File: src/rtl/pipe_elastic_chain_if.sv
// Handshake bundle for the elastic register chain.
// Master drives the upstream/downstream controls, slave is the chain.
interface pipe_elastic_chain_if #(
  parameter int WIDTH  = 32,
  parameter int STAGES = 4
);
  localparam int OW = $clog2(STAGES + 1);

  logic              in_valid;
  logic              in_ready;
  logic [WIDTH-1:0]  in_data;
  logic              out_valid;
  logic              out_ready;
  logic [WIDTH-1:0]  out_data;
  logic [STAGES-1:0] flush_mask;
  logic [OW-1:0]     occupancy;
  logic [15:0]       drop_count;

  modport master (
    output in_valid, in_data, out_ready, flush_mask,
    input  in_ready, out_valid, out_data, occupancy, drop_count
  );

  modport slave (
    input  in_valid, in_data, out_ready, flush_mask,
    output in_ready, out_valid, out_data, occupancy, drop_count
  );
endinterface

File: src/rtl/pipe_elastic_chain.sv
// Elastic register chain: valid/ready slots with hole collapse,
// per-slot flush, occupancy and saturating drop counter.
module pipe_elastic_chain #(
  parameter int WIDTH  = 32,
  parameter int STAGES = 4
) (
  input  logic clk,
  input  logic reset,
  pipe_elastic_chain_if.slave bus
);
  localparam int OW = $clog2(STAGES + 1);

  logic [STAGES-1:0] valid;
  logic [WIDTH-1:0]  data [STAGES];
  logic              rdyN [STAGES+1];

  assign rdyN[STAGES] = bus.out_ready;

  for (genvar g = 0; g < STAGES; g++) begin : gSlot
    logic             v;
    logic [WIDTH-1:0] d;
    logic             srcValid;
    logic             srcFlush;
    logic [WIDTH-1:0] srcData;
    logic             load;

    if (g == 0) begin : gHead
      assign srcValid = bus.in_valid;
      assign srcFlush = 1'b0;
      assign srcData  = bus.in_data;
    end else begin : gBody
      assign srcValid = valid[g-1];
      assign srcFlush = bus.flush_mask[g-1];
      assign srcData  = data[g-1];
    end

    // Readiness uses unflushed valids so flush never shifts it.
    assign rdyN[g]  = !v | rdyN[g+1];
    assign load     = srcValid & !srcFlush;
    assign valid[g] = v;
    assign data[g]  = d;

    always_ff @(posedge clk or negedge reset) begin
      if (!reset) begin
        v <= 1'b0;
        d <= '0;
      end else if (rdyN[g]) begin
        v <= load;
        if (load) d <= srcData;
      end else begin
        v <= v & !bus.flush_mask[g];
      end
    end
  end

  logic [OW-1:0] occ;
  logic [OW-1:0] killed;

  always_comb begin
    occ    = '0;
    killed = '0;
    for (int i = 0; i < STAGES; i++) begin
      occ    = occ + OW'(valid[i]);
      killed = killed + OW'(valid[i] & bus.flush_mask[i]);
    end
  end

  logic [15:0] dropCnt;
  logic [16:0] dropSum;

  assign dropSum = {1'b0, dropCnt} + 17'(killed);

  always_ff @(posedge clk or negedge reset) begin
    if (!reset) begin
      dropCnt <= '0;
    end else if (dropSum[16]) begin
      dropCnt <= 16'hFFFF;
    end else begin
      dropCnt <= dropSum[15:0];
    end
  end

  assign bus.in_ready   = rdyN[0];
  assign bus.out_valid  = valid[STAGES-1] & !bus.flush_mask[STAGES-1];
  assign bus.out_data   = data[STAGES-1];
  assign bus.occupancy  = occ;
  assign bus.drop_count = dropCnt;
endmodule

File: src/flat_wrapper.sv
// flat-port wrapper written by rule: the top's interface ports become plain ports
module pipe_elastic_chain_flat 
#(
  parameter int WIDTH  = 32,
  parameter int STAGES = 4
)
  (clk, reset, bus_in_valid, bus_in_data, bus_out_ready, bus_flush_mask, bus_in_ready, bus_out_valid, bus_out_data, bus_occupancy, bus_drop_count);
  pipe_elastic_chain_if #(.WIDTH(WIDTH), .STAGES(STAGES)) bus_i ();
  input  logic clk;
  input  logic reset;
  input wire logic [$bits(bus_i.in_valid)-1:0] bus_in_valid;
  input wire logic [$bits(bus_i.in_data)-1:0] bus_in_data;
  input wire logic [$bits(bus_i.out_ready)-1:0] bus_out_ready;
  input wire logic [$bits(bus_i.flush_mask)-1:0] bus_flush_mask;
  output wire logic [$bits(bus_i.in_ready)-1:0] bus_in_ready;
  output wire logic [$bits(bus_i.out_valid)-1:0] bus_out_valid;
  output wire logic [$bits(bus_i.out_data)-1:0] bus_out_data;
  output wire logic [$bits(bus_i.occupancy)-1:0] bus_occupancy;
  output wire logic [$bits(bus_i.drop_count)-1:0] bus_drop_count;
  assign bus_i.in_valid = bus_in_valid;
  assign bus_i.in_data = bus_in_data;
  assign bus_i.out_ready = bus_out_ready;
  assign bus_i.flush_mask = bus_flush_mask;
  assign bus_in_ready = bus_i.in_ready;
  assign bus_out_valid = bus_i.out_valid;
  assign bus_out_data = bus_i.out_data;
  assign bus_occupancy = bus_i.occupancy;
  assign bus_drop_count = bus_i.drop_count;
  pipe_elastic_chain #(.WIDTH(WIDTH), .STAGES(STAGES)) u_core (.clk(clk), .reset(reset), .bus(bus_i));
endmodule
File: config.mk
export PLATFORM = ihp-sg13g2
export DESIGN_NAME = pipe_elastic_chain_flat
export DESIGN_NICKNAME = d
export VERILOG_FILES = /design/src/rtl/pipe_elastic_chain_if.sv /design/src/rtl/pipe_elastic_chain.sv /design/src/flat_wrapper.sv
export SDC_FILE = /design/constraint.sdc
export NUM_CORES = 1
export LEC_CHECK = 0
export BUFFER_PORTS_ARGS = -buffer_cell sg13g2_buf_4
export CORE_MARGIN = 25
export CORE_UTILIZATION = 46
export DETAILED_ROUTE_END_ITERATION = 6
export GPL_TIMING_DRIVEN = 0
export HOLD_SLACK_MARGIN = 0.03
export PLACE_DENSITY = 0.74
export RECOVER_POWER = 25
export SETUP_SLACK_MARGIN = 0.5
export SLEW_MARGIN = 20
export SYNTH_ARGS = -nofsm -noshare
export SYNTH_HDL_FRONTEND = slang
export SYNTH_SLANG_ARGS = --single-unit
export TNS_END_PERCENT = 20
File: constraint.sdc
create_clock -name clk -period 2 [get_ports clk]
set_clock_uncertainty 0.05 [all_clocks]
set_input_delay 0.4 -clock clk [delete_from_list [all_inputs] [get_ports clk]]
set_output_delay 0.4 -clock clk [all_outputs]
set_load 0.02 [all_outputs]
File: ihp-sg13g2_excerpts/config.mk
# From ihp-sg13g2/config.mk (excerpt)
# A value set with ?= is a default, which the design's own settings replace.
export DONT_USE_CELLS += \
sg13g2_lgcp_1 \
sg13g2_sighold \
sg13g2_slgcp_1 \
sg13g2_dfrbp_2
export CORE_MARGIN ?= 17.5
export PLACE_DENSITY ?= 0.65
export MIN_ROUTING_LAYER    ?= Metal2
export MAX_ROUTING_LAYER    ?= Metal5
File: ihp-sg13g2_excerpts/tech.lef
# From ihp-sg13g2/lef/sg13g2_tech.lef (excerpt)
LAYER Metal2
  TYPE ROUTING ;
  DIRECTION VERTICAL ;
  PITCH 0.48 ;
  WIDTH 0.20 ;
END Metal2
LAYER Metal3
  TYPE ROUTING ;
  DIRECTION HORIZONTAL ;
  PITCH 0.42 ;
  WIDTH 0.20 ;
END Metal3
LAYER Metal4
  TYPE ROUTING ;
  DIRECTION VERTICAL ;
  PITCH 0.48 ;
  WIDTH 0.20 ;
END Metal4
LAYER Metal5
  TYPE ROUTING ;
  DIRECTION HORIZONTAL ;
  PITCH 0.42 ;
  WIDTH 0.20 ;
END Metal5
# From ihp-sg13g2/lef/sg13g2_stdcell.lef (excerpt)
SITE CoreSite
  CLASS CORE ;
  SIZE 0.48 BY 3.78 ;
END CoreSite
File: ihp-sg13g2_excerpts/setRC.tcl
# From ihp-sg13g2/setRC.tcl (excerpt)
# kohm/um and pF/um, for estimates until the routed wires are extracted.
set_layer_rc -layer Metal2 -resistance 2.53519E-03 -capacitance 1.69121E-04
set_layer_rc -layer Metal3 -resistance 1.54329E-03 -capacitance 1.82832E-04
set_layer_rc -layer Metal4 -resistance 6.31424E-04 -capacitance 1.66454E-04
set_layer_rc -layer Metal5 -resistance 6.84051E-04 -capacitance 8.57431E-05
set_wire_rc -signal -resistance 2.07259E-03 -capacitance 1.73072E-04
set_wire_rc -clock -resistance 2.48603E-03 -capacitance 1.44812E-04
File: ihp-sg13g2_excerpts/cells.lib
/* Parts of the Liberty data used for synthesis and timing (excerpt, values as in the source).
   Cells: for some kinds of gate, the type with the most instances after synthesis of run 1. It also
   covers part of the worst setup path after layout of run 1. Delay tables are given for some arcs
   of that path, cut to the rows and columns near its slews and loads. Everything else is left out.
   */
/* ihp-sg13g2/lib/sg13g2_stdcell_typ_1p20V_25C.lib */
library (sg13g2_stdcell_typ_1p20V_25C) {
  delay_model : table_lookup;
  capacitive_load_unit (1,pf);
  leakage_power_unit : "1pW";
  time_unit : "1ns";
  voltage_unit : "1V";
  nom_temperature : 25;
  nom_voltage : 1.2;
  operating_conditions (sg13g2_stdcell_typ_1p20V_25C) {
    process : 1;
    temperature : 25;
    voltage : 1.2;
  }
  lu_table_template (TIMING_DELAY_7x7ds1) {
    variable_1 : input_net_transition;
    variable_2 : total_output_net_capacitance;
  }
  cell (sg13g2_buf_4) {
    area : 14.5152;
    pin (X) {
      direction : "output";
      function : "A";
      max_capacitance : 1.2;
      timing () {
        related_pin : "A";
        timing_sense : positive_unate;
        timing_type : combinational;
        cell_fall (TIMING_DELAY_7x7ds1) {
          index_1 ("0.0966, 0.174");
          index_2 ("0.001, 0.0936");
          values ( \
            "0.0998451, 0.165055", \
            "0.124525, 0.191821" \
          );
        }
      }
    }
    pin (A) {
      direction : "input";
      capacitance : 0.00370215;
    }
  }
  cell (sg13g2_dfrbpq_1) {
    area : 48.9888;
    cell_leakage_power : 510.516;
    pin (Q) {
      direction : "output";
      function : "IQ";
      max_capacitance : 0.3;
    }
    pin (CLK) {
      direction : "input";
      capacitance : 0.00276968;
    }
    pin (D) {
      direction : "input";
      capacitance : 0.00141962;
    }
    pin (RESET_B) {
      direction : "input";
      capacitance : 0.00508666;
    }
    ff (IQ,IQN) {
      clear : "RESET_B'";
      clocked_on : "CLK";
      next_state : "D";
    }
  }
  cell (sg13g2_dfrbpq_2) {
    area : 50.8032;
    pin (Q) {
      direction : "output";
      function : "IQ";
      max_capacitance : 0.6;
      timing () {
        related_pin : "CLK";
        timing_sense : non_unate;
        timing_type : rising_edge;
        cell_rise (TIMING_DELAY_7x7ds1) {
          index_1 ("0.0186, 0.0966");
          index_2 ("0.001, 0.0468");
          values ( \
            "0.167479, 0.239245", \
            "0.205028, 0.276785" \
          );
        }
      }
    }
    pin (CLK) {
      direction : "input";
      capacitance : 0.00277906;
    }
    pin (D) {
      direction : "input";
      capacitance : 0.00142328;
    }
    pin (RESET_B) {
      direction : "input";
      capacitance : 0.00513072;
    }
    ff (IQ,IQN) {
      clear : "RESET_B'";
      clocked_on : "CLK";
      next_state : "D";
    }
  }
  cell (sg13g2_mux2_1) {
    area : 18.144;
    cell_leakage_power : 246.339;
    pin (X) {
      direction : "output";
      function : "(!S*A0)+(S*A1)";
      max_capacitance : 0.3;
    }
    pin (A0) {
      direction : "input";
      capacitance : 0.00278055;
    }
    pin (A1) {
      direction : "input";
      capacitance : 0.00288461;
    }
    pin (S) {
      direction : "input";
      capacitance : 0.00505031;
    }
  }
  cell (sg13g2_nand2_1) {
    area : 7.2576;
    cell_leakage_power : 81.2456;
    pin (Y) {
      direction : "output";
      function : "!(A*B)";
      max_capacitance : 0.3;
    }
    pin (A) {
      direction : "input";
      capacitance : 0.00288593;
    }
    pin (B) {
      direction : "input";
      capacitance : 0.00297812;
    }
  }
  cell (sg13g2_nand3_1) {
    area : 9.072;
    pin (Y) {
      direction : "output";
      function : "!(A*B*C)";
      max_capacitance : 0.3;
      timing () {
        related_pin : "C";
        timing_sense : negative_unate;
        timing_type : combinational;
        cell_fall (TIMING_DELAY_7x7ds1) {
          index_1 ("0.0186, 0.0966, 0.174");
          index_2 ("0.001, 0.0234, 0.039");
          values ( \
            "0.0571511, 0.192513, 0.285443", \
            "0.0828929, 0.223763, 0.317191", \
            "0.099889, 0.250183, 0.344842" \
          );
        }
      }
    }
    pin (A) {
      direction : "input";
      capacitance : 0.00287977;
    }
    pin (B) {
      direction : "input";
      capacitance : 0.00300949;
    }
    pin (C) {
      direction : "input";
      capacitance : 0.00297917;
    }
  }
  cell (sg13g2_nor2_2) {
    area : 10.8864;
    pin (Y) {
      direction : "output";
      function : "!(A+B)";
      max_capacitance : 0.3;
      timing () {
        related_pin : "B";
        timing_sense : negative_unate;
        timing_type : combinational;
        cell_rise (TIMING_DELAY_7x7ds1) {
          index_1 ("0.0186, 0.0966, 0.174");
          index_2 ("0.001, 0.0234");
          values ( \
            "0.0310609, 0.0993172", \
            "0.0515849, 0.133242", \
            "0.062146, 0.161613" \
          );
        }
      }
    }
    pin (A) {
      direction : "input";
      capacitance : 0.00580332;
    }
    pin (B) {
      direction : "input";
      capacitance : 0.00560432;
    }
  }
}
Word-level counts from Yosys, hierarchy flattened

Cells that the tools add are included.

Register bits: 148
Logic and storage cells: 45

Reduce and logical (&&, ||, !) cells: 12
Multiplexer cells: 5
Bitwise gates (word level): 12
$add $sub $neg: 7

Operators with widths:

| kind                                     | count |
|---|---|
| 16-bit by 3-bit adder with 17-bit output | 1 |
| 16-bit 2-to-1 mux                        | 1 |
| 3-bit adder                              | 3 |
| 1-bit bitwise AND                        | 8 |
| 1-bit zero test                          | 8 |
| 2-bit AND reduction                      | 4 |
| 3-bit by 1-bit adder with 3-bit output   | 2 |
| 1-bit 2-to-1 mux                         | 4 |
| 1-bit OR                                 | 4 |
| 1-bit by 1-bit adder with 2-bit output   | 1 |

Longest topological paths before layout

Gate-level depths: netlist of run 1.

Depth after elaboration: 6
Mapped depth: 9

Least setup slack after synthesis of run 1

No wires, ideal clock.

Path type: input -> register
Start: in bus_flush_mask[3]
End: reg u_core.dropCnt[14], in the netlist u_core.bus.drop_count[14]
Setup slack: 0.467 ns
Arrival time: 1.364 ns
Buffers on the path: 2
Required time: 1.831 ns
Library setup time: 0.119 ns
Stages: 8
Path through: nand4_1 buf_4 o21ai_1 a221oi_1 buf_4 nor4_2 nand3_1 mux2_1

Cells in the longest elaborated chain, start to end: 4

Ends and longest elaborated chain:

| item                                     | RTL line                 | source |
|---|---|---|
| from (decl)                              | flat_wrapper.sv:14       | `input wire logic [$bits(bus_i.flush_mask)-1:0] bus_flush_mask;` |
| 1-bit bitwise AND                        | pipe_elastic_chain.sv:64 | `killed = killed + OW'(valid[i] & bus.flush_mask[i]);` |
| 3-bit adder                              | pipe_elastic_chain.sv:64 |  |
| 16-bit by 3-bit adder with 17-bit output | pipe_elastic_chain.sv:71 | `assign dropSum = {1'b0, dropCnt} + 17'(killed);` |
| 16-bit 2-to-1 mux                        | pipe_elastic_chain.sv:76 | `end else if (dropSum[16]) begin` |
| to (signal assigned)                     | pipe_elastic_chain.sv:79 | `dropCnt <= dropSum[15:0];` |
| to (decl)                                | pipe_elastic_chain.sv:68 | `logic [15:0] dropCnt;` |

Every way passes these cells.
A chain may end at the register's enable or synchronous reset.

Worst setup path after layout of run 1

Start: reg u_core.gSlot[2].v
End: out bus_in_ready

Cells in the longest elaborated chain, start to end: 4

Ends and longest elaborated chain:

| item                   | RTL line                 | source |
|---|---|---|
| from (decl)            | pipe_elastic_chain.sv:20 | `logic v;` |
| from (signal assigned) | pipe_elastic_chain.sv:48 | `v <= load;` |
| from (signal assigned) | pipe_elastic_chain.sv:51 | `v <= v & !bus.flush_mask[g];` |
| 1-bit zero test        | pipe_elastic_chain.sv:38 | `assign rdyN[g] = !v \| rdyN[g+1];` |
| 1-bit OR (3 in series) | pipe_elastic_chain.sv:38 |  |
| to (decl)              | flat_wrapper.sv:15       | `output wire logic [$bits(bus_i.in_ready)-1:0] bus_in_ready;` |

Every way passes these cells.

The excerpt's cells in the synthesized netlist of run 1

Cells by type:

| library cell     | count | total area (um^2) |
|---|---|---|
| dfrbpq_1         | 148   | 7250.3 |
| mux2_1           | 134   | 2431.3 |
| nand2_1          | 22    | 159.7 |
| nand3_1          | 9     | 81.6 |
| buf_4            | 3     | 43.5 |
| other types (26) | 108   | 1197.4 |
| total            | 424   | 11163.9 |

Cell delays on the worst setup path of the routed design of run 1

Loads are pin plus wire capacitance. Wire resistance can move a delay away from a plain table lookup.

Path type: register -> output
Launch clock arrival: 0.3647 ns

Arcs:

| library cell | arc    | transitions | wire delay to the input (ns) | slew at the input (ns) | load (pF) | arc delay (ns) |
|---|---|---|---|---|---|---|
| dfrbpq_2     | CLK->Q | rise->rise  | 0.0000                       | 0.0271                 | 0.0197    | 0.2008 |
| buf_16       | A->X   | rise->rise  | 0.0002                       | 0.0523                 | 0.0229    | 0.0766 |
| buf_16       | A->X   | rise->rise  | 0.0002                       | 0.0212                 | 0.0307    | 0.0631 |
| nand2_2      | A->Y   | rise->fall  | 0.0002                       | 0.0215                 | 0.0160    | 0.0616 |
| nor2_2       | B->Y   | fall->rise  | 0.0002                       | 0.0575                 | 0.0113    | 0.0756 |
| nand3_1      | C->Y   | rise->fall  | 0.0002                       | 0.0676                 | 0.0130    | 0.1473 |
| buf_4        | A->X   | fall->fall  | 0.0002                       | 0.1285                 | 0.0286    | 0.1295 |

Arrival time: 1.1207 ns
Required time: 1.5500 ns
Setup slack: 0.4293 ns

==> results of run 1 <==
## repair_timing
item | CTS | global route
pin swaps | 7 | 15
endpoints found under the setup margin | 105 | 96
gates resized for setup | 26 | 19
setup buffers | 5 | 12
## routing by layer
layer	vias to the layer above	GRT usage [%]	part of all wire, %	wire length, um
Metal1	2044	-	-	-
Metal2	1760	16.1	53	10900
Metal3	37	10.8	45	9260
Metal4	0	0	1.2	243
Metal5	-	0	0	0
## flip-flops by register name (all words and copies together) (netlist names)
| signal | count |
|---|---|
| u_core.bus.drop_count | 16 |
| u_core.gSlot.d | 96 |
| u_core.bus.out_data | 32 |
| u_core.gSlot.v | 4 |
## layout by cell type (no fill, tap or decap), types with 3 or more instances in the layout
| cell type | instances |
|---|---|
| and4_1 | 6 |
| nand3_1 | 9 |
| buf_8 | 40 |
| nand2b_1 | 8 |
| dfrbpq_2 | 3 |
| buf_4 | 99 |
| a21oi_1 | 9 |
| nand4_1 | 6 |
| inv_1 | 15 |
| o21ai_1 | 6 |
| a22oi_1 | 3 |
| a21oi_2 | 4 |
| buf_16 | 19 |
| buf_1 | 56 |
| or2_2 | 3 |
| nand2_1 | 20 |
| and2_1 | 3 |
| xnor2_1 | 9 |
| mux2_1 | 134 |
| dfrbpq_1 | 145 |
| buf_2 | 12 |
| nor2_1 | 7 |
## synthesized netlist by cell type
| cell type | number | area (um2) |
|---|---|---|
| a21oi_1 | 11 | 99.8 |
| nor2b_1 | 2 | 18.1 |
| a21o_1 | 1 | 12.7 |
| nor2_1 | 9 | 65.3 |
| and2_1 | 3 | 27.2 |
| buf_1 | 16 | 116 |
| a22oi_1 | 3 | 32.5 |
| buf_16 | 2 | 90.7 |
| a21oi_2 | 2 | 29.0 |
| and4_1 | 6 | 87.1 |
| or2_2 | 3 | 32.7 |
| mux2_1 | 134 | 2430 |
| buf_4 | 3 | 43.5 |
| nand3_1 | 9 | 81.6 |
| inv_1 | 3 | 16.3 |
| xnor2_1 | 9 | 131 |
| nor4_2 | 2 | 43.5 |
| buf_2 | 4 | 36.3 |
| or3_1 | 1 | 12.7 |
| nand4_1 | 6 | 65.3 |
| nand2_1 | 22 | 160 |
| xor2_1 | 1 | 14.5 |
| nand3b_1 | 1 | 12.7 |
| nand2b_1 | 8 | 72.6 |
| o21ai_1 | 6 | 54.4 |
| nor4_1 | 1 | 10.9 |
| dfrbpq_1 | 148 | 7250 |
| and3_1 | 1 | 12.7 |
| nor3_1 | 3 | 27.2 |
| a221oi_1 | 2 | 29.0 |
| buf_8 | 2 | 47.2 |
## layout make-up
class                           count  area, um2
Inverter                            3       16.3
Multi-Input combinational cell    246       3600
Clock inverter                     12       65.3
Sequential cell                   148       7260
Clock buffer                       49       1500
Buffer                             27        354
Fill cell                        1065       8750
Timing Repair Buffer              150       1900
## worst paths after layout
path / slack, ns / depth (start not counted) / start / end
max reg2reg: 0.48 / 11 / u_core.gSlot[2].v / u_core.bus.drop_count[10]
max in group asynchronous: 0.92 / 4 / reset / u_core.bus.out_data[14]
max: 0.43 / 6 / u_core.gSlot[2].v / bus_in_ready
min in group asynchronous: 0.37 / 2 / reset / u_core.gSlot[2].d[19]
min reg2reg: 0.25 / 1 / u_core.gSlot[1].d[14] / u_core.gSlot[2].d[14]
min: 0.16 / 2 / bus_in_data[9] / u_core.gSlot[0].d[9]
## report_power, final
group	internal (W)	switching, W	total [W]
Combinational	0.000820	0.000593	0.00141
Clock	0.00239	0.00103	0.00342
Sequential	0.00496	0.000283	0.00524
## critical path: stages, from the launching register on
cell and delay (ns):
dfrbpq_2 0.20, buf_16 0.08, buf_16 0.06, nand2_2 0.06
nor2_2 0.08, nand3_1 0.15, buf_4 0.13
## through the flow
step | worst slack, ns | instances
floorplan | 0.493 | 424
global placement | 0.337 | 516
detailed placement | -0.00630 | 557
CTS | 0.386 | 623
global route | 0.376 | 635
finish | 0.429 | 635
## cells by family (layout without fill, tap and decap cells)
group | count (synthesis) | in the layout | share of synthesized area (%)
AOI/OAI and AO/OA | 25 | 25 | 2.31
and+or+nand+nor | 77 | 77 | 6.53
xor gates and xnor gates | 10 | 10 | 1.30
muxes | 134 | 134 | 21.8
DFF | 148 | 148 | 64.9
buffers and inverters | 30 | 241 | 3.14
==> metrics.yaml, run 1 <==
cp_max_fo: 6
cts_hold_buf: 0
worstSetupPathType: "reg2out"
setup_tns_ns: 0
syn_nets: 464
power_density_mw_per_mm2: 686
cp-end-kind: "output pin"
tightest_slew_ns: 0.286
period_minus_slack_ns: 1.57
violations: "max-fanout violations"
num_rows: 40
dp_hpwl_um: 15000
rsz0062_at_grt: "true"
die_h_um: 206
clock.fmax_ghz: 0.637
min_path_type: "in2reg"
final-setup-viol-count: 0
start_kind: "flop"
fin_nets: 665
yosysWarnings: 1
grt_start_max_net_pins: 17
layout-drive-gt1-share_pct: 29.4
synthesis.area_mm2: 0.0112
holdWs_ns: 0.162
nWellTaps: 0
finalInstanceArea_mm2: 0.0147
grt_pass1_vias: 4298
clk_pin_slew_ns: 0.03
ys_seq_elements: 148
htree_levels: 5
via_per_inst: 6.05
cts_tree: "done"
irDropWorstVdd_uv: 8140
antenna_left: 0
coreArea_mm2: 0.0234
cts_sinks: 148
dieArea_mm2: 0.0423
syn_to_final_growth_pct: 31.6
finalCritPeriodShare_pct: 78.5
placed_area_mm2: 0.0128
maxCapViolCount: 0
synthCells: 424
cts-buffers-inserted: 49
io-pin-count: 93
drt_wl_total_um: 20400
hold_viol_final: 0
synth.avg_cell_area_um2: 26.3
wl_per_cell_um: 32.1
drcViolationCount: 0
ys_types: 31
cts-root-buf: "buf_8"
insertion_delay_ns: 0.38
place.gp.congestion: 0.532
n_antenna_cell: 0
final_util_pct: 62.7
vias: 3841
gr-total-overflow: 0
drv_fanout: 1
slew_violations: 0
p_leak_nw: 690
drtIter0Drc: 158
cts.path.max_buffers: 3
grt_use_total_pct: 6.58
die_w_um: 206
critPathRequiredTime_ns: 1.55
grt_pass1_wl_um: 31000
synth-seq-area-share_pct: 64.9
relSlewSlack_pct: 88.6
status: "finished, violations left"
initial_utilization_pct: 47.6
worstPathArrival_ns: 1.12
antenna_found_initial: 0
io_buffers: 92
first_pass_iters: 4
power.total_w: 0.0101
Power figures use the tool's default switching activity.
==> run 2: changes to the inputs <==
--- a/config.mk
+++ b/config.mk
@@ -11,7 +11,7 @@
 export DETAILED_ROUTE_END_ITERATION = 6
 export GPL_TIMING_DRIVEN = 0
 export HOLD_SLACK_MARGIN = 0.03
-export PLACE_DENSITY = 0.74
+export PLACE_DENSITY = 0.77
 export RECOVER_POWER = 25
 export SETUP_SLACK_MARGIN = 0.5
 export SLEW_MARGIN = 20
==> constraint.sdc (replaced) <==
create_clock -name clk -period 1.4 [get_ports clk]
set_clock_uncertainty 0.05 [all_clocks]
set_input_delay 0.28 -clock clk [delete_from_list [all_inputs] [get_ports clk]]
set_output_delay 0.28 -clock clk [all_outputs]
set_load 0.02 [all_outputs]
==> metrics.yaml, run 2 (synthesis gave the netlist of run 1 again) <==
cp-end-kind: "output pin"
rsz0062_at_grt: "true"
drv_fanout: 1  # unchanged
slew_violations: 0  # unchanged
min_path_type: "in2reg"
worstSetupPathType: "reg2out"
clock.fmax_ghz: 0.659
drtIter0Drc: 251  # +59%
relSlewSlack_pct: 90.0  # +1.4 points
dieArea_mm2: 0.0423  # unchanged
r2r_cells: 11  # unchanged
cts-root-buf: "buf_8"
final-setup-viol-count: 17  # +17
largest_reg_flops: 96  # unchanged
irDropWorstVdd_uv: 6060  # -26%
io_buffers: 92  # unchanged
final_cell_mix: "mux2_1, dfrbpq_1, buf_8"
registers.top_by_ff_count: "u_core.gSlot.d"
cts_sinks: 148  # unchanged
start_kind: "flop"
cts-buffers-inserted: 49  # unchanged
dp_hpwl_um: 15000  # +0.13%
num_rows: 40  # unchanged
grt_pass1_vias: 4402  # +2.4%
wl_per_cell_um: 32.3  # +0.80%
hold_viol_final: 0  # unchanged
worstPathArrival_ns: 1.19  # +0.07 ns
tightest_slew_ns: 0.250  # -0.0357 ns
via_per_inst: 6.15  # +1.7%
holdWs_ns: 0.0520  # -0.110 ns
die_w_um: 206  # unchanged
cp_max_fo: 5  # -1
gr-total-overflow: 0  # unchanged
final_util_pct: 70.8  # +8.1 points
n_antenna_cell: 0  # unchanged
initial_utilization_pct: 47.6  # unchanged
finalCritPeriodShare_pct: 108
period_minus_slack_ns: 1.52
grt_start_max_net_pins: 17  # unchanged
drt_wl_total_um: 21600  # +6.2%
io-pin-count: 93  # unchanged
antenna_found_initial: 0  # unchanged
grt_use_total_pct: 6.81  # +0.23 points
coreArea_mm2: 0.0234  # unchanged
drcViolationCount: 0  # unchanged
layout-drive-gt1-share_pct: 41.3  # +12 points
p_leak_nw: 636  # -7.7%
final.setup.worst_slack_ns: -0.118  # -0.547 ns
place.gp.congestion: 0.531  # -0.36%
cts.path.max_buffers: 3  # unchanged
cts_tree: "done"
violations: "max-fanout violations, negative setup slack"
critPathRequiredTime_ns: 1.07  # -0.48 ns
fin_nets: 699  # +5.1%
die_h_um: 206  # unchanged
htree_levels: 5  # unchanged
multiInputGateArea_mm2: 0.00366  # +1.8%
critPathLaunch: "u_core.gSlot[3].v"
regArea_mm2: 0.00734  # +1.1%
insertion_delay_ns: 0.37  # about the same
antenna_left: 0  # unchanged
min_from: "bus_in_data[24]"
grt_pass1_wl_um: 32500  # +4.8%
holdPathStages: 2  # unchanged
syn_to_final_growth_pct: 48.6
reg2reg_from: "u_core.gSlot[1].v"
vias: 4114  # +7.1%
maxCapViolCount: 0  # unchanged
fillCellCount: 898  # -16%
nWellTaps: 0  # unchanged
status: "finished, violations left"
power_density_mw_per_mm2: 918  # +34%
setup_tns_ns: -0.976  # -0.976 ns
clk_pin_slew_ns: 0.03  # about the same
first_pass_iters: 4  # unchanged
final_common_cell: "mux2_1"
-- run 2: changes by cell type in the layout (fill, tap and decap cells not counted), sizes merged --
cell,before,now
buf,226,250
dlygate4sd2,0,1
dlygate4sd3,0,9
-- run 2: report_power, final --
group,switching [W],internal (W)
Clock,0.00147,0.00341
Sequential,0.000517,0.00718
Combinational,0.000903,0.00174
-- run 2: critical path, cell delays in order (launching register included) --
cell      delay (ns)
dfrbpq_2        0.20
buf_16          0.08
buf_16          0.06
buf_16          0.06
nand2_2         0.06
nand2b_1        0.07
a21oi_2         0.07
nor3_2          0.10
buf_4           0.12
-- run 2: final cells by class --
class | instances | share of cell area (%)
repair buffers | 184 | 19.2
clock inverters | 12 | 0.394
multi-input cells | 246 | 22.1
inverters | 3 | 0.0985
plain buffers | 27 | 4.89
flip-flops and latches | 148 | 44.2
clock buffers | 49 | 9.07
-- run 2: through the flow --
stage	cells	total power [W]	setup slack (ns)	area (um2)
after floorplan	424	0.00850	0.0464	11200
after global placement	516	0.00945	-0.114	12600
after detailed placement	560	0.00957	-0.446	12900
after CTS	640	0.0152	-0.141	16100
after global routing	669	0.0157	-0.188	16600
final	669	0.0152	-0.118	16600
-- run 2: final timing paths --
| path | slack, ns | to |
|---|---|---|
| max | -0.12 | bus_occupancy[1] |
| min | 0.05 | u_core.gSlot[0].d[24] |
| max reg2reg | -0.11 | u_core.bus.drop_count[2] |
| min reg2reg | 0.26 | u_core.gSlot[1].d[16] |
| max in group asynchronous | 0.29 | u_core.gSlot[1].d[2] |
| min in group asynchronous | 0.53 | u_core.gSlot[1].d[4] |
-- run 2: per-layer routing --
metal	GRT usage (%)	up-vias	wire length, um
Metal1	-	2119	-
Metal2	17.6	1912	12100
Metal3	10.4	83	9010
Metal4	0	0	467
Metal5	0	-	0
-- run 2: what timing repair did --
action / in CTS / in global routing
setup endpoints to repair: 268 / 265
endpoints found under the hold margin: 2 / 7
resized for setup: 211 / 30
pin swaps: 26 / 31
hold buffers: 2 / 7
gates cloned: 0 / 0
setup buffers: 17 / 22
==> run 3: changes to the inputs <==
--- a/config.mk
+++ b/config.mk
@@ -11,9 +11,9 @@
 export DETAILED_ROUTE_END_ITERATION = 6
 export GPL_TIMING_DRIVEN = 0
 export HOLD_SLACK_MARGIN = 0.03
-export PLACE_DENSITY = 0.77
+export PLACE_DENSITY_LB_ADDON = 0.08
 export RECOVER_POWER = 25
-export SETUP_SLACK_MARGIN = 0.5
+export SETUP_SLACK_MARGIN = 0.3
 export SLEW_MARGIN = 20
 export SYNTH_ARGS = -nofsm -noshare
 export SYNTH_HDL_FRONTEND = slang
==> metrics.yaml, run 3 (synthesis gave the netlist of run 1 again) <==
fin_nets: 689  # -1.4%
reg2reg_to: "u_core.bus.drop_count[15]"
cts_tree: "done"
r2r_cells: 11  # unchanged
io-pin-count: 93  # unchanged
slew_violations: 0  # unchanged
final-setup-viol-count: 15  # -2
vias: 3899  # -5.2%
worstSetupPathType: "reg2out"
worstPathArrival_ns: 1.15  # -0.04 ns
min_from: "bus_in_data[24]"
registers.top_by_ff_count: "u_core.gSlot.d"
die_h_um: 206  # unchanged
min_path_type: "in2reg"
coreArea_mm2: 0.0234  # unchanged
power_density_mw_per_mm2: 938  # +2.2%
irDropWorstVdd_uv: 18200  # +200%
grt_pass1_vias: 4211  # -4.3%
slowest_stage: "dfrbpq_2"
drtIter0Drc: 164  # -35%
holdPathStages: 2  # unchanged
nWellTaps: 0  # unchanged
grtUsagemetal2_pct: 16.0  # -1.6 points
finalNonFillerCells: 660  # -1.3%
reg2reg_from: "u_core.gSlot[2].v"
initial_utilization_pct: 47.6  # unchanged
final_common_cell: "dfrbpq_1"
period_minus_slack_ns: 1.48  # -0.0329 ns
grt_pass1_wl_um: 30200  # -7.0%
max_stage_delay_ns: 0.19  # about the same
num_rows: 40  # unchanged
cts-root-buf: "buf_8"
io_buffers: 92  # unchanged
final_util_pct: 66.1  # -4.6 points
timing.critical_path.mode_cell: "buf_16"
n_antenna_cell: 0  # unchanged
cts.path.max_buffers: 3  # unchanged
finalInstanceArea_mm2: 0.0155  # -6.5%
critPathRequiredTime_ns: 1.07  # about the same
gr-total-overflow: 0  # unchanged
tightest_slew_ns: 0.254  # +0.00314 ns
grt_busiest_layer: "Metal2"
first_pass_iters: 4  # unchanged
dieArea_mm2: 0.0423  # unchanged
grt_start_max_net_pins: 17  # unchanged
cp-end-kind: "output pin"
violations: "max-fanout violations, negative setup slack"
clock.fmax_ghz: 0.674  # +2.2%
cts_sinks: 148  # unchanged
grt_use_metal3_pct: 10.2  # -0.25 points
p_leak_nw: 665  # +4.5%
syn_to_final_growth_pct: 38.9
path_buf_inv: 4  # unchanged
maxCapViolCount: 0  # unchanged
drt_wl_total_um: 20100  # -6.8%
layout-drive-gt1-share_pct: 33.6  # -7.6 points
drv_fanout: 1  # unchanged
setup_tns_ns: -0.843  # +0.133 ns
insertion_delay_ns: 0.37  # about the same
hold_viol_final: 0  # unchanged
place.gp.congestion: 0.514  # -3.1%
start_kind: "flop"
finalCritPeriodShare_pct: 106  # -2.4 points
dp_hpwl_um: 14300  # -4.9%
clk_pin_slew_ns: 0.03  # about the same
post-place-cells: 558  # -0.36%
status: "finished, violations left"
wl_per_cell_um: 30.5  # -5.6%
final_cell_mix: "dfrbpq_1, mux2_1, buf_4"
min_to: "u_core.gSlot[0].d[24]"
via_per_inst: 5.91  # -3.9%
drcViolationCount: 0  # unchanged
final.setup.worst_slack_ns: -0.0847  # +0.0329 ns
cts-buffers-inserted: 49  # unchanged
cp_max_fo: 6  # +1
placed_area_mm2: 0.0129  # -0.11%
antenna_found_initial: 0  # unchanged
crit_family: "buffers and inverters"
antenna_left: 0  # unchanged
crit_chain: "buf_16 -> buf_16 -> buf_1 -> or2_2 -> a21oi_1 -> nor3_2 -> buf_4"
r2r_setup_slack_ns: -0.08  # +0.03 ns
metal4_usage_pct: 0.104  # +0.10 points
htree_levels: 5  # unchanged
relSlewSlack_pct: 89.9  # -0.13 points
rsz0062_at_grt: "true"
grt_use_total_pct: 6.41  # -0.40 points
die_w_um: 206  # unchanged
largest_reg_flops: 96  # unchanged
## run 3: changes by cell type in the layout (fill, tap and decap cells not counted), sizes merged
cell | before | now
dlygate4sd3 | 9 | 17
buf | 250 | 234
dlygate4sd2 | 1 | 0
## run 3: cell type report
type | count | area (um2)
inverter | 3 | 16.3
buffer | 27 | 483
sequential | 148 | 7270
clock inverter | 12 | 65.3
clock buffer | 50 | 1510
multi-input combinational | 246 | 3640
fill | 995 | 7940
timing repair buffer | 174 | 2520
## run 3: what timing repair did
item	4_1_cts	5_1_grt
cloned	0	0
pin swaps	18	16
endpoints found under the setup margin	152	153
gates resized for setup	79	31
endpoints found under the hold margin	8	9
setup buffers	11	12
hold buffers	8	9
## run 3: stage by stage
stage / worst slack [ns] / hold WS (ns) / total power (W)
after floorplan: 0.0464 / 0.249 / 0.00850
after global placement: -0.170 / 0.242 / 0.00946
after detailed placement: -0.237 / 0.250 / 0.00954
after CTS: -0.0944 / 0.0303 / 0.0145
after global routing: -0.194 / 0.0307 / 0.0151
final: -0.0847 / 0.0523 / 0.0145
## run 3: worst max path at each step
stage	startpoint	to	slack (ns)	depth (start not counted)
floorplan	bus_flush_mask[1]	u_core.bus.drop_count[14]	0.05	8
global placement	reset	u_core.bus.out_data[18]	-0.17	1
detailed placement	u_core.gSlot[2].v	u_core.bus.drop_count[14]	-0.24	10
CTS	u_core.gSlot[3].v	u_core.bus.drop_count[14]	-0.09	10
global route	u_core.gSlot[2].v	u_core.bus.drop_count[5]	-0.19	11
finish	u_core.gSlot[2].v	bus_occupancy[1]	-0.08	7
## run 3: metal layers
metal / part of all wire, % / wire length, um
Metal5: 0 / 0
Metal3: 44 / 8840
Metal4: 1.2 / 238
Metal2: 55 / 11100
## run 3: report_power, final
group / switching [W] / internal, W
combinational: 0.000854 / 0.00128
sequential: 0.000415 / 0.00709
clock: 0.00148 / 0.00342
